### src/rtl/univ_shift_reg_if.sv
// univ_shift_reg_if: control, data and status bundle for univ_shift_reg.
// Optional parity output exists only when PARITY_EN is defined.
interface univ_shift_reg_if #(
  parameter int WIDTH = 4,
  parameter int AMT_W = 3
);
  logic             set;
  logic             load;
  logic [WIDTH-1:0] D;
  logic [2:0]       mode;
  logic             ser_in;
  logic             start;
  logic [AMT_W-1:0] amt;
  logic [WIDTH-1:0] Q;
  logic             ser_out;
  logic             busy;
  logic             done;
`ifdef PARITY_EN
  logic             parity;

  modport master (
    output set, load, D, mode, ser_in, start, amt,
    input  Q, ser_out, busy, done, parity
  );
  modport slave (
    input  set, load, D, mode, ser_in, start, amt,
    output Q, ser_out, busy, done, parity
  );
`else
  modport master (
    output set, load, D, mode, ser_in, start, amt,
    input  Q, ser_out, busy, done
  );
  modport slave (
    input  set, load, D, mode, ser_in, start, amt,
    output Q, ser_out, busy, done
  );
`endif
endinterface

### src/rtl/univ_shift_reg.sv
// univ_shift_reg: set/load register with shift/rotate modes and burst engine.
// Optional feature macro: PARITY_EN (adds XOR-reduction parity output).
module univ_shift_reg #(
  parameter int WIDTH = 4,
  parameter int AMT_W = 3
) (
  input  logic            clk,
  input  logic            reset,
  univ_shift_reg_if.slave bus
);

  localparam logic [2:0] M_SHL = 3'b001;
  localparam logic [2:0] M_SHR = 3'b010;
  localparam logic [2:0] M_ROL = 3'b011;
  localparam logic [2:0] M_ROR = 3'b100;
  localparam logic [2:0] M_ASR = 3'b101;

  logic [WIDTH-1:0] r_q;
  logic             r_busy;
  logic             r_done;
  logic [AMT_W-1:0] r_cnt;
  logic [2:0]       r_mode;

  logic [2:0]       w_mode;
  logic [WIDTH-1:0] w_idle_nxt;
  logic [WIDTH-1:0] w_burst_nxt;
  logic             w_last;

  function automatic logic [WIDTH-1:0] f_step(
    input logic [2:0]       op,
    input logic [WIDTH-1:0] q,
    input logic             sin
  );
    logic [WIDTH-1:0] n;
    n = q;
    case (op)
      M_SHL:   n = {q[WIDTH-2:0], sin};
      M_SHR:   n = {sin, q[WIDTH-1:1]};
      M_ROL:   n = {q[WIDTH-2:0], q[WIDTH-1]};
      M_ROR:   n = {q[0], q[WIDTH-1:1]};
      M_ASR:   n = {q[WIDTH-1], q[WIDTH-1:1]};
      default: n = q;
    endcase
    return n;
  endfunction

  // Next-state candidates and the effective mode seen by ser_out.
  always_comb begin
    w_mode      = r_busy ? r_mode : bus.mode;
    w_idle_nxt  = f_step(bus.mode, r_q, bus.ser_in);
    w_burst_nxt = f_step(r_mode, r_q, bus.ser_in);
    w_last      = (r_cnt == AMT_W'(1));
  end

  // Register, burst counter and done pulse; set > load > burst > idle.
  always_ff @(posedge clk or posedge reset) begin
    if (reset) begin
      r_q    <= '0;
      r_busy <= 1'b0;
      r_done <= 1'b0;
      r_cnt  <= '0;
      r_mode <= 3'b000;
    end else begin
      r_done <= 1'b0;
      if (bus.set) begin
        r_q    <= '1;
        r_busy <= 1'b0;
        r_cnt  <= '0;
      end else if (bus.load) begin
        r_q    <= bus.D;
        r_busy <= 1'b0;
        r_cnt  <= '0;
      end else if (r_busy) begin
        r_q   <= w_burst_nxt;
        r_cnt <= r_cnt - AMT_W'(1);
        if (w_last) begin
          r_busy <= 1'b0;
          r_done <= 1'b1;
        end
      end else if (bus.start) begin
        r_mode <= bus.mode;
        r_cnt  <= bus.amt;
        if (bus.amt == '0) r_done <= 1'b1;
        else               r_busy <= 1'b1;
      end else begin
        r_q <= w_idle_nxt;
      end
    end
  end

  assign bus.Q    = r_q;
  assign bus.busy = r_busy;
  assign bus.done = r_done;
  assign bus.ser_out = (w_mode == M_SHL || w_mode == M_ROL)
                     ? r_q[WIDTH-1] : r_q[0];

`ifdef PARITY_EN
  assign bus.parity = ^r_q;
`endif

endmodule

### src/flat_wrapper.sv
// flat-port wrapper written by rule: the top's interface ports become plain ports
module univ_shift_reg_flat 
#(
  parameter int WIDTH = 4,
  parameter int AMT_W = 3
)
  (clk, reset, bus_set, bus_load, bus_D, bus_mode, bus_ser_in, bus_start, bus_amt, bus_Q, bus_ser_out, bus_busy, bus_done);
  univ_shift_reg_if #(.WIDTH(WIDTH), .AMT_W(AMT_W)) bus_i ();
  input  logic clk;
  input  logic reset;
  input wire logic [$bits(bus_i.set)-1:0] bus_set;
  input wire logic [$bits(bus_i.load)-1:0] bus_load;
  input wire logic [$bits(bus_i.D)-1:0] bus_D;
  input wire logic [$bits(bus_i.mode)-1:0] bus_mode;
  input wire logic [$bits(bus_i.ser_in)-1:0] bus_ser_in;
  input wire logic [$bits(bus_i.start)-1:0] bus_start;
  input wire logic [$bits(bus_i.amt)-1:0] bus_amt;
  output wire logic [$bits(bus_i.Q)-1:0] bus_Q;
  output wire logic [$bits(bus_i.ser_out)-1:0] bus_ser_out;
  output wire logic [$bits(bus_i.busy)-1:0] bus_busy;
  output wire logic [$bits(bus_i.done)-1:0] bus_done;
  assign bus_i.set = bus_set;
  assign bus_i.load = bus_load;
  assign bus_i.D = bus_D;
  assign bus_i.mode = bus_mode;
  assign bus_i.ser_in = bus_ser_in;
  assign bus_i.start = bus_start;
  assign bus_i.amt = bus_amt;
  assign bus_Q = bus_i.Q;
  assign bus_ser_out = bus_i.ser_out;
  assign bus_busy = bus_i.busy;
  assign bus_done = bus_i.done;
  univ_shift_reg #(.WIDTH(WIDTH), .AMT_W(AMT_W)) u_core (.clk(clk), .reset(reset), .bus(bus_i));
endmodule
### config.mk
export PLATFORM = asap7
export DESIGN_NAME = univ_shift_reg_flat
export DESIGN_NICKNAME = d
export VERILOG_FILES = /design/src/rtl/univ_shift_reg_if.sv /design/src/rtl/univ_shift_reg.sv /design/src/flat_wrapper.sv
export SDC_FILE = /design/constraint.sdc
export NUM_CORES = 1
export LEC_CHECK = 0
export CAP_MARGIN = 20
export CORE_MARGIN = 1
export CORE_UTILIZATION = 60
export CORNER = TC
export CTS_BUF_LIST = BUFx2_ASAP7_75t_R BUFx4_ASAP7_75t_R BUFx8_ASAP7_75t_R
export CTS_CLUSTER_SIZE = 25
export DETAILED_ROUTE_END_ITERATION = 8
export DONT_BUFFER_PORTS = 1
export PLACE_DENSITY = 0.78
export SETUP_SLACK_MARGIN = 5.0
export SYNTH_ARGS = -nofsm -noshare
export SYNTH_HDL_FRONTEND = slang
export SYNTH_SLANG_ARGS = --single-unit
### constraint.sdc
# times in ps, capacitances in fF
create_clock -name clk -period 315 [get_ports clk]
set_input_delay 31.5 -clock clk [delete_from_list [all_inputs] [get_ports clk]]
set_output_delay 31.5 -clock clk [all_outputs]
set_load 1 [all_outputs]
==> results of run 1 <==
==> critical path: cells and delay by family, from the launching register on <==
| kind | cells | cell delay [ps] |
|---|---|---|
| DFF | 1 | 72 |
| AOI/OAI and AO/OA | 2 | 61 |
| and+or+nand+nor | 2 | 39 |
| buffers and inverters | 1 | 24 |
==> cell usage in the layout, fill, tap and decap left out <==
cell / count
NAND3x1_ASAP7_75t_R: 1
NOR2x1_ASAP7_75t_R: 10
OA222x2_ASAP7_75t_R: 2
AO222x2_ASAP7_75t_R: 1
OA21x2_ASAP7_75t_R: 17
OR4x1_ASAP7_75t_R: 5
AND3x1_ASAP7_75t_R: 3
AOI21x1_ASAP7_75t_R: 1
OA31x2_ASAP7_75t_R: 1
NAND2x1_ASAP7_75t_R: 10
AND2x2_ASAP7_75t_R: 5
AO22x1_ASAP7_75t_R: 1
OAI21x1_ASAP7_75t_R: 1
AO21x2_ASAP7_75t_R: 1
AO32x1_ASAP7_75t_R: 3
OA211x2_ASAP7_75t_R: 2
AOI22x1_ASAP7_75t_R: 1
INVx1_ASAP7_75t_R: 17
BUFx2_ASAP7_75t_R: 7
BUFx3_ASAP7_75t_R: 4
DFFASRHQNx1_ASAP7_75t_R: 12
AOI211x1_ASAP7_75t_R: 1
XOR2x2_ASAP7_75t_R: 1
AO21x1_ASAP7_75t_R: 3
NOR3x1_ASAP7_75t_R: 1
OAI22x1_ASAP7_75t_R: 1
OR3x1_ASAP7_75t_R: 6
XNOR2x2_ASAP7_75t_R: 1
AO221x1_ASAP7_75t_R: 4
INVx3_ASAP7_75t_R: 1
TIEHIx1_ASAP7_75t_R: 12
AND4x1_ASAP7_75t_R: 1
==> metal layers <==
metal | up-vias | track usage [%] | wire length [µm]
M1 | 451 | - | -
M2 | 607 | 16.4 | 96
M3 | 89 | 15.8 | 144
M4 | 18 | 2.86 | 44
M5 | 0 | 3.27 | 16
M6 | 0 | 0 | 0
M7 | - | 0 | 0
==> repair_timing <==
item | in CTS | in global routing
endpoints found under the hold margin | 15 | 0
hold buffers | 4 | 0
setup buffers | 0 | 2
setup endpoints to repair | 0 | 1
==> logic make-up after synthesis <==
kind of cell,Yosys count
and+or+nand+nor,42
AOI/OAI and AO/OA,40
buffers and inverters,23
DFF,12
xor gates and xnor gates,2
other,1
==> where the power goes <==
part	internal (mW)	switching [mW]	leakage, nW
Sequential	0.0398	0.00620	2.09
Clock	0.00985	0.0146	0.205
Combinational	0.0223	0.0214	8.96
Total	0.0720	0.0422	11.3
==> Yosys cell counts (3+ instances only) <==
library cell	instances
AND2x2_ASAP7_75t_R	5
AND3x1_ASAP7_75t_R	3
AO21x1_ASAP7_75t_R	3
AO221x1_ASAP7_75t_R	4
AO32x1_ASAP7_75t_R	3
DFFASRHQNx1_ASAP7_75t_R	12
INVx1_ASAP7_75t_R	17
NAND2x1_ASAP7_75t_R	10
NOR2x1_ASAP7_75t_R	10
OA21x2_ASAP7_75t_R	17
OR3x1_ASAP7_75t_R	6
OR4x1_ASAP7_75t_R	5
==> flip-flops by register name (all words and copies together) (netlist names) <==
signal and flops:
u_core.bus.done 1, u_core.bus.busy 1, u_core.r_mode 3, u_core.r_cnt 3, u_core.bus.Q 4
==> worst max-delay path by stage <==
stage                                 from               to  slack (ps)  cells after the start
after floorplan           u_core.r_mode[1]  u_core.bus.Q[1]          79                      5
after global placement     u_core.bus.busy  u_core.bus.Q[3]          61                      5
after detailed placement   u_core.bus.busy  u_core.bus.Q[3]          55                      5
after CTS                  u_core.bus.busy      bus_ser_out          13                      5
after global routing       u_core.bus.busy      bus_ser_out          39                      5
final                      u_core.bus.busy      bus_ser_out          44                      5
==> through the flow <==
stage	utilization (%)	std cells	worst slack, ps	power, mW	hold WS [ps]
after floorplan	-	131	79.2	0.0867	35.1
after global placement	67.0	164	60.7	0.0880	41.2
after detailed placement	67.0	164	55.4	0.0887	41.1
after CTS	69.1	171	12.7	0.113	2.44
after global routing	69.9	173	39.2	0.119	0.895
final	69.9	173	44.4	0.114	2.76
==> cell type report <==
class / count / area [µm²] / share of cell area [%]
tie: 12 / 0.525 / 3.11
inverter: 18 / 0.816 / 4.84
sequential: 12 / 4.55 / 27.0
multi-input combinational: 84 / 9.07 / 53.8
tap: 36 / 1.05 / 6.22
clock buffer: 3 / 0.219 / 1.30
timing repair buffer: 8 / 0.642 / 3.80
==> results.txt, run 1 <==
----------------------------------------------------
[Critical path]
  Crit path required time ... 284 ps
  Setup slack on the worst flop-to-flop path ... 57 ps
  Setup CP Type ... reg2out
  Critical Path, Cell by Cell ... INVx3 -> AND2x2 -> AO32x1 -> NAND2x1 -> OA21x2
  Highest-delay cell along the critical path ... DFFASRHQNx1_ASAP7_75t_R
  Count of cells along the worst register-to-register path ... 5
  Endpoint of the most critical register-to-register path ... u_core.bus.Q[2]
  Element type at the critical path end ... output port
  Maximum fanout along the worst path ... 10
  CP max stage delay ... 72 ps
  Reg-to-reg critical path startpoint ... u_core.r_mode[2]
  Data arrival at the endpoint of the critical path ... 239 ps
  Startpoint type of the worst setup path ... register

[CTS]
  Clk slew on worst S/H paths ... 22 ps
  Number of clock sinks seen by CTS ... 12
  Number of buffers between clock root and the deepest sink ... 2
  Clock latency on the worst-skew pair ... 41 ps
  Clock tree from TritonCTS ... done
  Clock buffer count from CTS ... 3
  CTS Root Buffer Type ... BUFx2_ASAP7_75t_R
  Number of cells upsized or downsized after cts ... 0
  Level count of the clock H-tree ... 1

[Timing]
  Final setup violation count ... 0
  Setup total negative slack ... 0 ps
  Worst Skew ... 2.53 ps
  Worst slew pin tran ... 103 ps
  Max-slew violation count ... 0
  Remaining max-slew budget at the tightest pin ... 67.7%
  Achievable Freq ... 3700 MHz
  RSZ-0062 raised after global routing ... false
  Final Cycle Share ... 85.9%
  Time the final worst path needs with I/O delays and setup ... 271 ps
  Final-report hold violation count ... 0

[Global route]
  Via count of the first global-routing pass ... 1,115
  Global-route wire length before repair ... 495 µm
  GRT Resource Usage Total ... 7.82%
  Maximum number of pins on one net before global-route repair ... 13
  Sum of overflow across all layers after global routing ... 0

[Synthesis]
  Compound-Gate Fraction of Synth Area ... 32.2%
  Fraction of the mapped netlist area in simple logic gates ... 26.0%
  Share of Yosys cell area claimed by the top area cell type ... 30.3%
  Mapped Cells ... 120
  Synth area leaders ... DFFASRHQNx1_ASAP7_75t_R, OA21x2_ASAP7_75t_R, NAND2x1_ASAP7_75t_R
  Most common flop cell mapped by yosys ... DFFASRHQNx1_ASAP7_75t_R
  Flop and latch count out of synthesis ... 12
  Largest area contributor in the synthesized netlist ... DFFASRHQNx1_ASAP7_75t_R
  Xor/xnor cell area share of the yosys netlist ... 2.14%
  Netlist Area Pre-Place ... 15.0 µm²
  Average cell area after synthesis ... 0.125 µm²
  Post-synthesis share of cell area spent on full adders, half adders and majority gates ... 0%
  Warnings, synthesis ... 1
  Distinct cell type count of the synthesized netlist ... 33
  Asr flop ratio synth ... 100%
  Combinational family with the most area after synthesis ... compound AO/OA/AOI/OAI gates
  Seq/Total Area, Yosys ... 30.3%

[Run]
  Total of max-cap violations ... 0

[Run status]
  Outcome ... completed

[Power]
  Leakage dissipation ... 11.3 nW
  Max rail drop VDD ... 4470 µV
  Power per cell area ... 6770 mW/mm²

[Placement]
  Port Buffers ... 0
  Weighted congestion reported at the end of routability-driven placement ... 0.486
  Placed inst area ... 16.2 µm²
  Detailed-placement wirelength estimate ... 234 µm

[Die]
  Row cnt ... 18
  Area enclosed by the die boundary ... 49.0 µm²
  Width of the chip ... 7.00 µm
  Starting Density ... 62.2%
  Vertical die dimension ... 7.00 µm
  Placeable Area ... 24.1 µm²
  I/O pin total ... 23

[Detailed routing]
  Drt drc ... 0
  Detailed-route via count ... 1,165
  Residual antenna-violating net count after detailed routing ... 0
  Vias per std cell ... 6.73
  Total Wirelength ... 301 µm
  Iteration-0 DRC count of the detailed router ... 29
  Post-detailed-route wirelength per cell ... 1.74 µm
  Pre-Repair DR Iteration Count ... 4

[Layout]
  Area of all placed cells without fillers ... 16.9 µm²
  Fraction of layout instances using a drive strength above 1 ... 31.4%
  Filler instances ... 132
  Net total in the final layout ... 155
  Growth of design area from synthesis to finish ... 12.3%
  Antenna fix cells ... 0

[Worst hold path]
  Worst Min Path Start ... bus_load
  Type of the worst min-delay path ... in2reg
  Hold endpoint ... u_core.bus.Q[3]
  Hold Path Stages ... 2

----------------------------------------------------
Note: power is estimated with default switching activity, not from simulation.
==> inputs of run 2 (changes only) <==
--- a/config.mk
+++ b/config.mk
@@ -6,6 +6,7 @@
 export NUM_CORES = 1
 export LEC_CHECK = 0
 export CAP_MARGIN = 20
+export CORE_ASPECT_RATIO = 0.8
 export CORE_MARGIN = 1
 export CORE_UTILIZATION = 60
 export CORNER = TC
==> run 2 against run 1 <==
  * Non-clock buffer count shrank 2
  * Flip-flop and latch count unchanged
  * Largest cell class unchanged
  * Sequential power increased by 1%
  * Maximum frequency fell by 7.2%
  * Largest power group unchanged
  * Total power increased by 9.2%
  * Cell area is 0.69% lower
  * Critical path depth is the same
  * First-iteration DRC count shrank 3.4%
==> results.txt, run 2 (synthesis results as in run 1) <==
----------------------------------------------------
[Run status]
  Outcome ... completed

[CTS]
  Clock latency on the worst-skew pair ... 40 ps
  Clock buffer count from CTS ... 3
  Level count of the clock H-tree ... 1
  Number of buffers between clock root and the deepest sink ... 2
  CTS Root Buffer Type ... BUFx2_ASAP7_75t_R
  Clock tree from TritonCTS ... done
  Number of clock sinks seen by CTS ... 12
  Clk slew on worst S/H paths ... 23 ps

[Timing]
  Setup total negative slack ... 0 ps
  Time the final worst path needs with I/O delays and setup ... 292 ps
  Remaining max-slew budget at the tightest pin ... 68.7%
  RSZ-0062 raised after global routing ... false
  Worst Skew ... 2.37 ps
  Achievable Freq ... 3430 MHz
  Final Worst Setup Slack ... 23.3 ps
  Worst slew pin tran ... 100 ps
  Final Cycle Share ... 92.6%
  Final setup violation count ... 0
  Worst Hold Margin ... 3.53 ps
  Final-report hold violation count ... 0
  Max-slew violation count ... 0

[Power]
  Max rail drop VDD ... 5190 µV
  Design internal power ... 82.0 µW
  Leakage dissipation ... 11.2 nW
  Proportion of power drawn by flip-flops and latches ... 37.2%
  Switching part of the total ... 34.2%
  Power per cell area ... 7440 mW/mm²
  Power spent charging and discharging nets ... 42.7 µW
  Clk network pwr share ... 28.2%
  Total Power ... 125 µW
  Proportion of power drawn by combinational gates ... 34.5%

[Detailed routing]
  Iteration-0 DRC count of the detailed router ... 28
  Vias per std cell ... 7.09
  Total Wirelength ... 312 µm
  M2 wire length ... 115 µm
  Pre-Repair DR Iteration Count ... 2
  Length of routed M3 wiring ... 142 µm
  Residual antenna-violating net count after detailed routing ... 0
  DR WL M4 ... 42 µm
  Drt drc ... 0
  Highest routing layer actually used ... M5
  Post-detailed-route wirelength per cell ... 1.86 µm
  Detailed-route via count ... 1,191

[Die]
  Placeable Area ... 24.0 µm²
  I/O pin total ... 23
  Vertical die dimension ... 6.47 µm
  Starting Density ... 62.5%
  Row cnt ... 16
  Area enclosed by the die boundary ... 49.2 µm²
  Width of the chip ... 7.59 µm

[Layout]
  Fraction of layout instances using a drive strength above 1 ... 30.9%
  Net total in the final layout ... 153
  Commonest cells after routing, fill and taps aside ... INVx1_ASAP7_75t_R, OA21x2_ASAP7_75t_R, DFFASRHQNx1_ASAP7_75t_R, TIEHIx1_ASAP7_75t_R
  Antenna fix cells ... 0
  Number of flip-flops in the largest register ... 4
  Fin util ... 69.7%
  Growth of design area from synthesis to finish ... 11.6%

[Placement]
  Worst setup slack after placement ... 58.7 ps
  Weighted congestion reported at the end of routability-driven placement ... 0.475
  Detailed-placement wirelength estimate ... 255 µm
  Port Buffers ... 0

[Global route]
  Global-route wire length before repair ... 501 µm
  Via count of the first global-routing pass ... 1,063
  Maximum number of pins on one net before global-route repair ... 13
  GRT Resource Usage Total ... 7.89%
  Sum of overflow across all layers after global routing ... 0

[Critical path]
  Crit path required time ... 284 ps
  Setup slack on the worst flop-to-flop path ... 54 ps
  Maximum fanout along the worst path ... 10
  Startpoint type of the worst setup path ... register
  Data arrival at the endpoint of the critical path ... 260 ps
  Setup CP Type ... reg2out
  Element type at the critical path end ... output port

[Run]
  Total of max-cap violations ... 0

[Worst hold path]
  Type of the worst min-delay path ... in2reg

----------------------------------------------------
## run 2: cell types whose count changed in the layout (fill, tap and decap cells not counted)
cell and delta:
BUFx3_ASAP7_75t_R -2, BUFx8_ASAP7_75t_R +1
## run 2: power by group through the flow
stage          logic, mW  registers (mW)  clock network (mW)
2_1_floorplan     0.0419          0.0447                   0
3_3_place_gp      0.0414          0.0470                   0
3_5_place_dp      0.0419          0.0474                   0
4_1_cts           0.0428          0.0463              0.0354
5_1_grt           0.0450          0.0468              0.0371
6_report          0.0431          0.0465              0.0352
## run 2: final timing paths
| check | end | from | depth (start not counted) |
|---|---|---|---|
| max | bus_ser_out | u_core.bus.busy | 5 |
| min | u_core.bus.Q[3] | bus_load | 2 |
| max reg2reg | u_core.bus.Q[3] | u_core.bus.busy | 5 |
| min reg2reg | u_core.r_cnt[2] | u_core.r_cnt[2] | 2 |
| max in group asynchronous | u_core.bus.busy | reset | 2 |
| min in group asynchronous | u_core.r_mode[2] | reset | 2 |
## run 2: area by class of cell
| cell class | instances | area [µm²] |
|---|---|---|
| Tie cell | 12 | 0.525 |
| Sequential cell | 12 | 4.55 |
| Inverter | 18 | 0.816 |
| Timing Repair Buffer | 6 | 0.467 |
| Multi-Input combinational cell | 84 | 9.07 |
| Tap cell | 32 | 0.933 |
| Clock buffer | 4 | 0.394 |
| Fill cell | 134 | 7.28 |
## run 2: stage by stage
| stage | std cells | cell area, µm² |
|---|---|---|
| final | 168 | 16.8 |
| after global routing | 168 | 16.8 |
| after CTS | 168 | 16.8 |
| after detailed placement | 160 | 16.1 |
| after global placement | 160 | 16.1 |
| after floorplan | 131 | 15.5 |
## run 2: timing repair
item,CTS,global route
resized for setup,0,0
setup buffers,0,0
endpoints found under the hold margin,15,0
hold buffers,4,0
## run 2: critical path, stage by stage, from the launching register on
cell	delay, ps
DFFASRHQNx1_ASAP7_75t_R	89
INVx3_ASAP7_75t_R	30
AND2x2_ASAP7_75t_R	28
AO32x1_ASAP7_75t_R	34
NAND2x1_ASAP7_75t_R	13
OA21x2_ASAP7_75t_R	25
## run 2: per-layer routing
| layer | up-vias | GRT usage, % |
|---|---|---|
| M5 | 0 | 2.27 |
| M2 | 634 | 19.5 |
| M3 | 93 | 14.8 |
| M1 | 448 | - |
| M6 | 0 | 0 |
| M7 | - | 0 |
| M4 | 16 | 2.16 |
